===== src/rtl/uart_rx.sv =====
// Oversampling UART receiver (8 data bits, optional parity, 1 stop bit).
// Consumes the baud generator's oversample tick, synchronises the serial
// line, validates the start bit at mid-bit, samples data LSB-first, checks
// parity/stop and loads a single holding register read via rx_rd.
//
// Ports:
//   pclk, prst      - system clock, asynchronous active-high reset
//   uart_rxd        - asynchronous serial input, idle high
//   brg_rx_shift    - one-pclk oversample tick
//   apb_en          - receiver enable (0 aborts and holds the FSM in IDLE)
//   apb_bsel        - oversample ratio select: 0 = 16x, 1 = 8x
//   apb_pen/apb_eps - parity enable / even (1) or odd (0) parity
//   rx_rd           - one-cycle read strobe, clears rx_full and rx_oerr
//   rx_data         - last received byte
//   rx_full         - unread byte present
//   rx_ferr/rx_perr - framing / parity error of the last loaded frame
//   rx_oerr         - sticky overrun
//   rx_busy         - FSM not in IDLE
module uart_rx (
  input  logic       pclk,
  input  logic       prst,
  input  logic       uart_rxd,
  input  logic       brg_rx_shift,
  input  logic       apb_en,
  input  logic       apb_bsel,
  input  logic       apb_pen,
  input  logic       apb_eps,
  input  logic       rx_rd,
  output logic [7:0] rx_data,
  output logic       rx_full,
  output logic       rx_ferr,
  output logic       rx_perr,
  output logic       rx_oerr,
  output logic       rx_busy
);

  localparam int unsigned DW = 8;
  localparam int unsigned SW = 4;
  localparam int unsigned BW = 3;

  typedef enum logic [2:0] {
    S_IDLE,
    S_START,
    S_DATA,
    S_PARITY,
    S_STOP
  } state_t;

  state_t          state;
  logic            rxd_m;
  logic            rxd_s;
  logic [SW-1:0]   samcnt;
  logic [BW-1:0]   bitcnt;
  logic [DW-1:0]   shreg;
  logic            par_bit;

  logic [SW-1:0]   half_m1;
  logic [SW-1:0]   full_m1;
  logic            par_x;

  // Tick counts for the mid-start sample and the full bit period.
  assign half_m1 = apb_bsel ? SW'(3)  : SW'(7);
  assign full_m1 = apb_bsel ? SW'(7)  : SW'(15);

  // Zero for a frame whose data+parity has an even number of ones.
  assign par_x = ^{shreg, par_bit};

  // Synchroniser, receive FSM and holding register.
  always_ff @(posedge pclk or posedge prst) begin
    if (prst) begin
      rxd_m   <= 1'b1;
      rxd_s   <= 1'b1;
      state   <= S_IDLE;
      samcnt  <= '0;
      bitcnt  <= '0;
      shreg   <= '0;
      par_bit <= 1'b0;
      rx_data <= '0;
      rx_full <= 1'b0;
      rx_ferr <= 1'b0;
      rx_perr <= 1'b0;
      rx_oerr <= 1'b0;
      rx_busy <= 1'b0;
    end else begin
      rxd_m <= uart_rxd;
      rxd_s <= rxd_m;

      // Read clears; a load later in this block overrides it.
      if (rx_rd) begin
        rx_full <= 1'b0;
        rx_oerr <= 1'b0;
      end

      if (!apb_en) begin
        state   <= S_IDLE;
        samcnt  <= '0;
        bitcnt  <= '0;
        rx_busy <= 1'b0;
      end else if (brg_rx_shift) begin
        case (state)
          S_IDLE: begin
            if (!rxd_s) begin
              state   <= S_START;
              samcnt  <= '0;
              rx_busy <= 1'b1;
            end
          end

          S_START: begin
            if (samcnt == half_m1) begin
              if (rxd_s) begin
                state   <= S_IDLE;
                rx_busy <= 1'b0;
              end else begin
                state  <= S_DATA;
                samcnt <= '0;
                bitcnt <= '0;
              end
            end else begin
              samcnt <= samcnt + SW'(1);
            end
          end

          S_DATA: begin
            if (samcnt == full_m1) begin
              shreg  <= {rxd_s, shreg[DW-1:1]};
              samcnt <= '0;
              bitcnt <= bitcnt + BW'(1);
              if (bitcnt == BW'(DW - 1)) begin
                state <= apb_pen ? S_PARITY : S_STOP;
              end
            end else begin
              samcnt <= samcnt + SW'(1);
            end
          end

          S_PARITY: begin
            if (samcnt == full_m1) begin
              par_bit <= rxd_s;
              samcnt  <= '0;
              state   <= S_STOP;
            end else begin
              samcnt <= samcnt + SW'(1);
            end
          end

          S_STOP: begin
            // Leave at mid-stop so a back-to-back start edge is caught.
            if (samcnt == full_m1) begin
              rx_data <= shreg;
              rx_full <= 1'b1;
              rx_ferr <= ~rxd_s;
              rx_perr <= apb_pen & (apb_eps ? par_x : ~par_x);
              rx_oerr <= rx_oerr | (rx_full & ~rx_rd);
              samcnt  <= '0;
              state   <= S_IDLE;
              rx_busy <= 1'b0;
            end else begin
              samcnt <= samcnt + SW'(1);
            end
          end

          default: begin
            state   <= S_IDLE;
            samcnt  <= '0;
            rx_busy <= 1'b0;
          end
        endcase
      end
    end
  end

endmodule


===== config.mk =====
export PLATFORM = asap7
export DESIGN_NAME = uart_rx
export DESIGN_NICKNAME = d
export VERILOG_FILES = /design/src/rtl/uart_rx.sv
export SDC_FILE = /design/constraint.sdc
export NUM_CORES = 1
export LEC_CHECK = 0
export BUFFER_PORTS_ARGS = -buffer_cell BUFx3_ASAP7_75t_R
export CAP_MARGIN = 20
export CORE_MARGIN = 1
export CORE_UTILIZATION = 50
export CORNER = TC
export DETAILED_ROUTE_END_ITERATION = 10
export PLACE_DENSITY = 0.72
export REMOVE_ABC_BUFFERS = 1
export SLEW_MARGIN = 40
export SYNTH_ARGS = -nofsm -noshare
export SYNTH_HDL_FRONTEND = slang
export SYNTH_SLANG_ARGS = --single-unit

===== constraint.sdc =====
# times in ps, capacitances in fF
create_clock -name pclk -period 260 [get_ports pclk]
set_input_delay 52 -clock pclk [delete_from_list [all_inputs] [get_ports pclk]]
set_output_delay 52 -clock pclk [all_outputs]
set_load 5 [all_outputs]

== Word level (Yosys, flattened, before mapping) ==
Index checks and enable logic that the tools add are counted.

* Register bits after elaboration: 34
* Memories: 0
* ROM bits: 0
* Memory bits (writable): 0
* Bits in latches: 0
* Output and inout bits: 13

* Reductions and logical operators: 10
* $mul: 0
* Bitwise operators: 6
* Shift operators: 0
* Add/subtract/negate cells: 2
* Eq/ne operators: 18
* $lt $le $gt $ge: 0
* Div/mod/pow operators: 0
* Muxes and demuxes: 43

{| class="wikitable"
|+ Operators by type and width
! operator !! count
|-
| $mux W3 || 15
|-
| $mux W4 || 6
|-
| $ne A3 B3 Y1 const B || 8
|-
| $mux W1 || 17
|-
| $pmux W3 S5 || 1
|-
| $pmux W4 S3 || 1
|-
| $reduce_and A4 Y1 || 3
|-
| $reduce_xor A9 Y1 || 1
|-
| $reduce_and A7 Y1 || 1
|-
| $eq A3 B2 Y1 const B || 2
|-
| $eq A3 B3 Y1 const B || 2
|-
| $pmux W3 S2 || 1
|-
| $reduce_and A6 Y1 || 1
|-
| $reduce_and A5 Y1 || 1
|-
| $add A4 B1 Y4 const B || 1
|-
| $eq A4 B3 Y1 || 1
|-
| $eq A4 B4 Y1 || 1
|-
| $ne A2 B2 Y1 const B || 2
|-
| $pmux W1 S4 || 1
|-
| $add A3 B1 Y3 const B || 1
|-
| $eq A3 B1 Y1 const B || 1
|-
| $logic_not A3 Y1 || 1
|-
| $ne A3 B1 Y1 const B || 1
|-
| $not A1 Y1 || 3
|-
| 5 further kinds || 6
|}

== Longest topological paths before layout ==
Gate-level depths: netlist of the first run.

* Depth in word-level cells: 7
* Gate-level depth with buffers: 7
* Depth with buffers taken out: 5

== Worst setup path before layout of the first run ==
Ideal clock, no wire load.

* Path type: reg-to-reg
* Start point: reg samcnt[0]
* End point: reg bitcnt[0]
* Cell stages (with the launch flop): 6
* Data required time: 233.3 ps
* Slack: -27.4 ps
* Data arrival time: 260.7 ps
* Period minus slack after synthesis: 287.4 ps
* Cell sequence: DFFASRHQNx1 OR3x2 OR4x1 OA211x2 OR5x1 AOI21x1

* Cells in the longest elaborated chain, start to end: 3
* Elaborated cells on any way between the ends: 5
* Those cells by class: eq/ne (4); reduce/logical (1)

{| class="wikitable"
|+ RTL lines
! element !! RTL line !! RTL
|-
| start, declared || 52 || <nowiki>logic [SW-1:0] samcnt;</nowiki>
|-
| start signal, assigned || 120 || <nowiki>samcnt <= samcnt + SW'(1);</nowiki>
|-
| start signal, assigned || 133 || <nowiki>samcnt <= samcnt + SW'(1);</nowiki>
|-
| start signal, assigned || 143 || <nowiki>samcnt <= samcnt + SW'(1);</nowiki>
|-
| $eq A4 B4 Y1 / $eq A4 B3 Y1 (equally long branches) || 125, 110 ||
|-
| $ne A3 B3 Y1 (no line) || - ||
|-
| $reduce_and A5 Y1 (no line) (*) || - ||
|-
| end signal, assigned || 128 || <nowiki>bitcnt <= bitcnt + BW'(1);</nowiki>
|-
| end, declared || 53 || <nowiki>logic [BW-1:0] bitcnt;</nowiki>
|}

Every way passes the cells marked *; elsewhere a longest branch is shown, timed or not.
A chain may end at the register's enable or synchronous reset.

== Final worst setup path of the first run ==
* Start point: reg samcnt[0]
* End point: reg bitcnt[1]

The elaborated chain is that of the path after synthesis.

==> results of run 1 <==
==> sequential cells by signal, indices dropped and copies added (netlist names) <==
signal   count
bitcnt       3
par_bit      1
rx_busy      1
rx_data      8
rx_ferr      1
rx_full      1
rx_oerr      1
rx_perr      1
rxd_m        1
rxd_s        1
samcnt       4
shreg        8
state        3
==> per-stage QoR <==
step | cell area (um^2) | TNS [ps] | utilization [%] | setup slack (ps)
6_report | 38.5 | -99.0 | 66.8 | -16.7
5_1_grt | 38.5 | -140 | 66.8 | -18.3
4_1_cts | 37.9 | -78.3 | 65.9 | -13.6
3_5_place_dp | 36.3 | -182 | 63.1 | -16.7
3_3_place_gp | 36.3 | -146 | 63.1 | -13.6
2_1_floorplan | 30.0 | -615 | - | -38.7
==> cell usage in the layout (no fill, tap or decap), drive strengths merged <==
cell and n:
TIEHI 34, OA31 1, AND2 15, NOR2 4, AO22 1, AO221 2
NAND3 2, BUF 68, OA21 16, DFFASRHQN 34, AO32 4, AOI21 10
NAND2 13, AO31 1, AO21 12, OR3 4, XOR2 2, AOI211 1
OAI21 5, XNOR2 10, OR4 1, OR2 3, AND3 12, OR5 4
AO211 2, OA211 7, INV 27
==> cell usage after synthesis, types with 3 or more instances <==
cell type	number
DFFASRHQNx1	34
INVx1	27
OA21x2	16
AND2x2	15
NAND2x1	13
AND3x1	12
AO21x1	12
AOI21x1	10
XNOR2x2	10
OA211x2	7
BUFx3	5
OAI21x1	5
AO32x1	4
NOR2x1	4
OR2x2	3
OR3x1	3
OR5x1	3
==> cell families (layout without fill, tap and decap cells) <==
kind of cell              count (synthesis)  after routing  synth area share, %
and+or+nand+nor                          57             58                 17.9
buffers and inverters                    36             95                 6.90
other                                     1             34                0.149
xor gates and xnor gates                 12             12                 6.55
AOI/OAI and AO/OA                        62             62                 24.6
DFF                                      34             34                 43.9
==> how the worst max path moves through the flow <==
stage	endpoint	slack [ps]	cells after the start
finish	bitcnt[1]	-17	6
global route	bitcnt[2]	-18	6
CTS	rx_busy	-14	7
detailed placement	shreg[0]	-17	5
global placement	shreg[2]	-14	5
floorplan	rx_data[0]	-39	4
==> power by group through the flow <==
stage | Clock (uW) | Combinational, uW | Sequential [uW]
final | 102 | 86.2 | 112
after global routing | 108 | 90.0 | 112
after CTS | 103 | 84.8 | 112
after detailed placement | 0 | 81.3 | 115
after global placement | 0 | 81.0 | 115
after floorplan | 0 | 49.2 | 120
==> layer usage <==
metal / global-route usage [%] / vias to the layer above
M7: 0 / -
M3: 16.0 / 119
M2: 17.2 / 1197
M6: 0 / 0
M1: - / 838
M5: 2.84 / 0
M4: 2.09 / 23
==> layout make-up <==
class	count	area, um^2
Fill cell	323	19.1
Multi-Input combinational cell	132	14.9
Sequential cell	34	12.9
Timing Repair Buffer	61	5.60
Tap cell	56	1.63
Tie cell	34	1.49
Inverter	27	1.18
Clock buffer	7	0.773
==> what timing repair did <==
item,in CTS,in global routing
resized for setup,8,4
cloned,2,0
hold buffers,2,0
setup endpoints to repair,26,20
endpoints found under the hold margin,3,0
setup buffers,2,3
pin swaps,7,7
==> qor.txt, run 1 <==
Outcome -> finished, violations left
Failing checks -> negative setup slack
I/O Buffers -> 21
Min cycle time layout -> 277 ps
#FFs+latches synth -> 34
IO Count -> 22
Pin count of the biggest net entering global routing -> 23
Data arrival, critical path -> 323 ps
Slowest stage cell on the critical path -> DFFASRHQNx1
Synth warn -> 1
Sw frac -> 32.3%
Static leakage -> 0.0343 uW
Crit start category -> flip-flop
CTS Sinks -> 34
Vias in the first global route -> 2,073
Die H -> 9.66 um
Internal power -> 203 uW
Power, Total -> 300 uW
Reg power frac -> 37.2%
CTS tree -> done
Final ANT Viol Nets -> 0
CP endpoint kind -> flip-flop
Switching pwr -> 96.9 uW
GR Overflow Total -> 0
Skew-Pair Late Insertion Delay -> 51 ps
Sequential-to-total area share from yosys stat -> 43.9%
Worst Setup Slack, final -> -16.7 ps
Finish-stage setup viols -> 9
WS Path Type -> flip-flop to flip-flop
Prevailing post-synth register cell -> DFFASRHQNx1
CP Cell Sequence -> OR3x2 > OR4x1 > OA211x2 > BUFx6f > AO221x1 > AO32x1
Layout area overhead -> 31.0%
CP Data Required Time -> 307 ps
Hold Crit Start -> rx_rd
Worst hold path depth -> 2
Final Wtd Congestion -> 0.546
Leading area contributor after synthesis -> DFFASRHQNx1
Max cap viols -> 0
Clk slew on worst S/H paths -> 30 ps
ANT cells -> 0
Total CTS buffers -> 5
Average cell area after synthesis -> 0.145 um^2
Fin. max-slew vios -> 0
Main area contributors after synthesis -> DFFASRHQNx1 (44%), OA21x2 (5.6%), XNOR2x2 (5.5%)
Share of async-settable or async-resettable flops after synthesis -> 100%
Skew final -> 4.12 ps
Placed instance count -> 335
Worst Max-Slew Pin Slew -> 77.0 ps
DRC violations left -> 0
GRT Util Overall -> 7.82%
Vias -> 2,177
CP Max Fanout -> 4
Reg2reg end -> bitcnt[1]
Final cell count without fillers -> 351
1st-iter DRT viols -> 47
Final nets -> 304
Worst Hold Endpoint -> rx_full
Power per cell area -> 7800 nW/um^2
First-pass GRT wire length -> 899 um
Peak supply drop -> 2.13 mV
Clock Tree Root -> BUFx2
Logic gate share of total power -> 28.7%
Distinct cells, synth -> 31
M2 Wirelength -> 202 um
Initial Util -> 51.0%
Worst path max stage delay -> 67 ps
Routed vias/inst -> 6.20
Number of buffers and inverters on the critical path -> 1
Proportion of layout cells with a drive suffix above 1 -> 44.4%
DPL Wire Length -> 402 um
Post-Syn Instances -> 202
DR WL M4 -> 50 um
H-tree depth -> 2
First-pass DRT Iterations -> 3
Fin Hold WS -> 4.96 ps
Worst R2R Start -> samcnt[0]
Yosys top cell area share -> 43.9%
Wire length per cell -> 1.55 um
Die area -> 93.4 um^2
Width of the die -> 9.66 um
DR top layer -> M5
Clock share of power -> 34.1%
WL final -> 544 um
Post-synth design cell area -> 29.4 um^2
Min-delay worst type -> primary input to flip-flop
RSZ-0062 raised after global routing -> true
Cell depth of the worst flop-to-flop path -> 6
Floorplan core area -> 57.6 um^2
Final number of hold-violating endpoints -> 0
Period utilization -> 106%
Max Clk Rate -> 3610 MHz
Largest delay share family, worst path -> compound AO/OA/AOI/OAI gates
Clk buf depth -> 2
Num rows -> 28
Flop2flop setup slack -> -17 ps
Wire length on M3 -> 271 um
Crit path launch -> samcnt[0]
Max_slew headroom -> 75.9%
(Power assumes the default switching activity.)
==> run 2, diff against run 1 <==
--- a/config.mk
+++ b/config.mk
@@ -10,6 +10,7 @@
 export CORE_MARGIN = 1
 export CORE_UTILIZATION = 50
 export CORNER = TC
+export CTS_BUF_LIST = BUFx16f_ASAP7_75t_R
 export DETAILED_ROUTE_END_ITERATION = 10
 export PLACE_DENSITY = 0.72
 export REMOVE_ABC_BUFFERS = 1
==> qor.txt, run 2 (same netlist as run 1, synthesis figures left out) <==
Vias -> 2,151
1st-iter DRT viols -> 69
WS Path Type -> flip-flop to flip-flop
Power per cell area -> 10,200 nW/um^2
Clk slew on worst S/H paths -> 10 ps
GR Overflow Total -> 0
DR WL M4 -> 52 um
Most common cell after layout, fill and taps aside -> BUFx3
Fin Hold WS -> 14.0 ps
Flop2flop setup slack -> -12 ps
Worst Setup Slack, final -> -11.8 ps
Reg area -> 12.9 um^2
Slowest stage cell on the critical path -> DFFASRHQNx1
Proportion of layout cells with a drive suffix above 1 -> 42.9%
Final number of hold-violating endpoints -> 0
IO Count -> 22
Initial Util -> 51.0%
Worst path max stage delay -> 61 ps
H-tree depth -> 2
DPL Wire Length -> 402 um
Num rows -> 28
Floorplan core area -> 57.6 um^2
Wire length per cell -> 1.48 um
Max Clk Rate -> 3680 MHz
First-pass DRT Iterations -> 4
Die area -> 93.4 um^2
Reg2reg end -> bitcnt[1]
Pin count of the biggest net entering global routing -> 23
Power, Total -> 395 uW
Skew final -> 2.73 ps
Worst hold path depth -> 1
Wire length on M3 -> 249 um
CP Max Fanout -> 4
Pre-CTS WS -> -16.7 ps
Final ANT Viol Nets -> 0
Worst Hold Endpoint -> rxd_m
First-pass GRT wire length -> 869 um
Failing checks -> negative setup slack
DRC violations left -> 0
Die H -> 9.66 um
Skew-Pair Late Insertion Delay -> 39 ps
Outcome -> finished, violations left
I/O Buffers -> 21
GRT Util Overall -> 7.44%
Max_slew headroom -> 75.6%
CP endpoint kind -> flip-flop
CTS tree -> done
Routed vias/inst -> 6.23
Multi-input logic area -> 14.6 um^2
Vias in the first global route -> 2,007
Worst R2R Start -> samcnt[0]
Most frequent cells in the layout -> BUFx3 (52), DFFASRHQNx1 (34), TIEHIx1 (34)
Cts hold-fix bufs -> 0
CTS Sinks -> 34
Final nets -> 298
Worst Max-Slew Pin Slew -> 78.1 ps
WL final -> 511 um
ANT cells -> 0
Final core occ -> 67.1%
Final Wtd Congestion -> 0.546
Static leakage -> 0.0347 uW
Filler cell count -> 320
Finish-stage setup viols -> 15
Period utilization -> 105%
Layout area overhead -> 31.6%
Cell depth of the worst flop-to-flop path -> 6
Crit start category -> flip-flop
Data arrival, critical path -> 304 ps
Clock Tree Root -> BUFx16f
Min cycle time layout -> 272 ps
Hold Crit Start -> uart_rxd
RSZ-0062 raised after global routing -> true
Total CTS buffers -> 5
Max cap viols -> 0
Width of the die -> 9.66 um
Fin. max-slew vios -> 0
Peak supply drop -> 4.61 mV
CP Data Required Time -> 292 ps
Clk buf depth -> 2
M2 Wirelength -> 194 um
Min-delay worst type -> primary input to flip-flop
Largest registers -> rx_data x8, shreg x8, samcnt x4
CP Cell Sequence -> OR3x2 > OR4x1 > OA211x2 > BUFx6f > AO221x1 > AO32x1
==> run 2: layer usage <==
metal | vias to the layer above | track usage, % | share of wire (%)
M6 | 0 | 0 | 0
M5 | 0 | 2.08 | 2.9
M1 | 822 | - | -
M2 | 1169 | 17.0 | 38
M4 | 20 | 2.49 | 10
M3 | 140 | 14.8 | 49
M7 | - | 0 | 0
==> run 2: worst max-delay path by stage <==
stage,start,end,slack (ps)
6_report,samcnt[0],bitcnt[1],-12
5_1_grt,samcnt[0],bitcnt[2],-14
4_1_cts,samcnt[0],bitcnt[1],-10
3_5_place_dp,samcnt[2],shreg[0],-17
3_3_place_gp,samcnt[2],shreg[2],-14
2_1_floorplan,samcnt[0],rx_data[0],-39
==> run 2: area by class of cell <==
cell class / instances / area share [%]
clock buffers: 5 / 4.15
well taps: 56 / 4.22
clock inverters: 2 / 0.302
repair buffers: 56 / 13.3
multi-input cells: 131 / 37.8
tie cells: 34 / 3.85
inverters: 27 / 3.06
flip-flops and latches: 34 / 33.3
==> run 2: report_power, final <==
part | switching, uW | leakage [uW] | internal [uW] | total (uW)
clock network | 62.7 | 0.00266 | 134 | 197
registers | 3.15 | 0.00551 | 110 | 114
logic | 42.3 | 0.0265 | 41.9 | 84.2
total | 108 | 0.0347 | 287 | 395
==> run 2: critical path: cells and delay by family (launching register included) <==
| family | cells | cell delay (ps) |
|---|---|---|
| AOI/OAI and AO/OA | 3 | 99 |
| and+or+nand+nor | 2 | 84 |
| DFF | 1 | 61 |
| buffers and inverters | 1 | 21 |
==> run 2: repair_timing <==
| action | 4_1_cts | 5_1_grt |
|---|---|---|
| gates resized for setup | 4 | 1 |
| endpoints found under the setup margin | 16 | 20 |
| pin swaps | 6 | 2 |
| gates cloned | 0 | 0 |
| hold endpoints to repair | 0 | 0 |
| setup buffers | 2 | 1 |
==> run 2: per-stage QoR <==
step	cell area, um^2	TNS (ps)	instances
final	38.7	-67.6	345
after global routing	38.7	-125	345
after CTS	38.4	-48.6	344
after detailed placement	36.3	-182	335
after global placement	36.3	-146	335
after floorplan	30.0	-615	226
==> run 3, diff against run 2 <==
--- a/config.mk
+++ b/config.mk
@@ -12,7 +12,7 @@
 export CORNER = TC
 export CTS_BUF_LIST = BUFx16f_ASAP7_75t_R
 export DETAILED_ROUTE_END_ITERATION = 10
-export PLACE_DENSITY = 0.72
+export PLACE_DENSITY = 0.69
 export REMOVE_ABC_BUFFERS = 1
 export SLEW_MARGIN = 40
 export SYNTH_ARGS = -nofsm -noshare
==> constraint.sdc (replaced) <==
# times in ps, capacitances in fF
create_clock -name pclk -period 320 [get_ports pclk]
set_input_delay 64 -clock pclk [delete_from_list [all_inputs] [get_ports pclk]]
set_output_delay 64 -clock pclk [all_outputs]
set_load 5 [all_outputs]
==> qor.txt, run 3 (same netlist as run 1, synthesis figures left out) <==
Max Clk Rate -> 3360 MHz
Clk buf depth -> 2
Wire length per cell -> 1.57 um
Die area -> 93.4 um^2
Worst R2R Start -> samcnt[0]
CTS tree -> done
Peak supply drop -> 4.04 mV
Max_slew headroom -> 57.6%
Final nets -> 268
Num rows -> 28
Clk slew on worst S/H paths -> 10 ps
DPL Wire Length -> 362 um
First-pass GRT wire length -> 798 um
Fin. max-slew vios -> 0
RSZ-0062 raised after global routing -> false
Crit path launch -> samcnt[0]
Max cap viols -> 0
Skew final -> 2.38 ps
Vias in the first global route -> 1,780
Proportion of layout cells with a drive suffix above 1 -> 35.4%
Most frequent cells in the layout -> DFFASRHQNx1 (34), TIEHIx1 (34), INVx1 (27)
M2 Track Usage GR -> 16.3%
Min cycle time layout -> 297 ps
Final ANT Viol Nets -> 0
Post-CTS Resized -> 0
M3 global-route usage -> 13.5%
Cts hold-fix bufs -> 0
Power per cell area -> 8950 nW/um^2
Vias -> 1,998
Slowest stage cell on the critical path -> DFFASRHQNx1
Final number of hold-violating endpoints -> 0
Skew-Pair Late Insertion Delay -> 40 ps
Period utilization -> 92.9%
IO Count -> 22
First-pass DRT Iterations -> 4
WL final -> 495 um
GR Overflow Total -> 0
Floorplan core area -> 57.6 um^2
ANT cells -> 0
Post-CTS setup buffers -> 0
Clock Tree Root -> BUFx16f
Width of the die -> 9.66 um
WS Path Type -> flip-flop to flip-flop
CP Max Fanout -> 9
CP Cell Sequence -> OR3x2 > OR2x2 > OR5x1 > AND2x2 > AOI21x1
Finish-stage setup viols -> 0
Hold Crit Start -> uart_rxd
Fin Hold WS -> 24.6 ps
Data arrival, critical path -> 316 ps
GRT M4 Usage -> 2.40%
Static leakage -> 0.0290 uW
Initial Util -> 51.0%
Routed vias/inst -> 6.32
DRC violations left -> 0
CTS Sinks -> 34
Pin count of the biggest net entering global routing -> 22
Final Wtd Congestion -> 0.561
Worst Max-Slew Pin Slew -> 136 ps
Die H -> 9.66 um
Largest registers -> rx_data x8, shreg x8, samcnt x4
Min-delay worst type -> primary input to flip-flop
CP Data Required Time -> 338 ps
Outcome -> finished, final reports clean
I/O Buffers -> 21
GRT Util Overall -> 7.08%
Setup TNS -> 0 ps
Total CTS buffers -> 5
Crit start category -> flip-flop
GR peak layer -> M2
Largest delay share family, worst path -> simple AND/OR/NAND/NOR gates
Layout area overhead -> 21.6%
Worst path max stage delay -> 73 ps
Number of buffers and inverters on the critical path -> 0
1st-iter DRT viols -> 49
H-tree depth -> 2
CP endpoint kind -> flip-flop
-- run 3: where the power goes --
part | internal [uW] | switching (uW) | total [uW]
clock | 112 | 58.5 | 171
sequential | 89.7 | 4.79 | 94.4
combinational | 24.9 | 29.6 | 54.5
total | 227 | 92.8 | 320
-- run 3: per-layer routing --
layer / vias up / share of wire, % / wire length (um)
M7: - / 0 / 0
M6: 0 / 0 / 0
M5: 0 / 3.0 / 15
M4: 21 / 9.7 / 48
M3: 109 / 48 / 237
M2: 1104 / 39 / 194
M1: 764 / - / -
-- run 3: final timing paths --
path / end / slack, ps / cells past startpoint
max: shreg[1] / 23 / 5
min in group asynchronous: samcnt[1] / 51 / 2
max in group asynchronous: shreg[1] / 175 / 3
min: rxd_m / 25 / 1
min reg2reg: rxd_s / 45 / 1
max reg2reg: shreg[1] / 23 / 5
-- run 3: layout make-up --
| cell class | instances | area, um^2 |
|---|---|---|
| Fill cell | 326 | 21.8 |
| Timing Repair Buffer | 26 | 2.27 |
| Tap cell | 56 | 1.63 |
| Clock buffer | 5 | 1.60 |
| Inverter | 27 | 1.18 |
| Tie cell | 34 | 1.49 |
| Multi-Input combinational cell | 131 | 14.4 |
| Sequential cell | 34 | 12.9 |
| Clock inverter | 3 | 0.248 |
-- run 3: metrics by stage --
step                      power (uW)  cell area [um^2]  utilization, %  cells  setup slack [ps]
final                            320              35.7            62.1    316              22.8
after global routing             329              35.7            62.1    316              14.8
after CTS                        322              35.7            62.1    316              24.0
after detailed placement         150              33.9            58.8    308              21.7
after global placement           150              33.9            58.8    308              23.6
after floorplan                  137              30.0               -    226              21.3
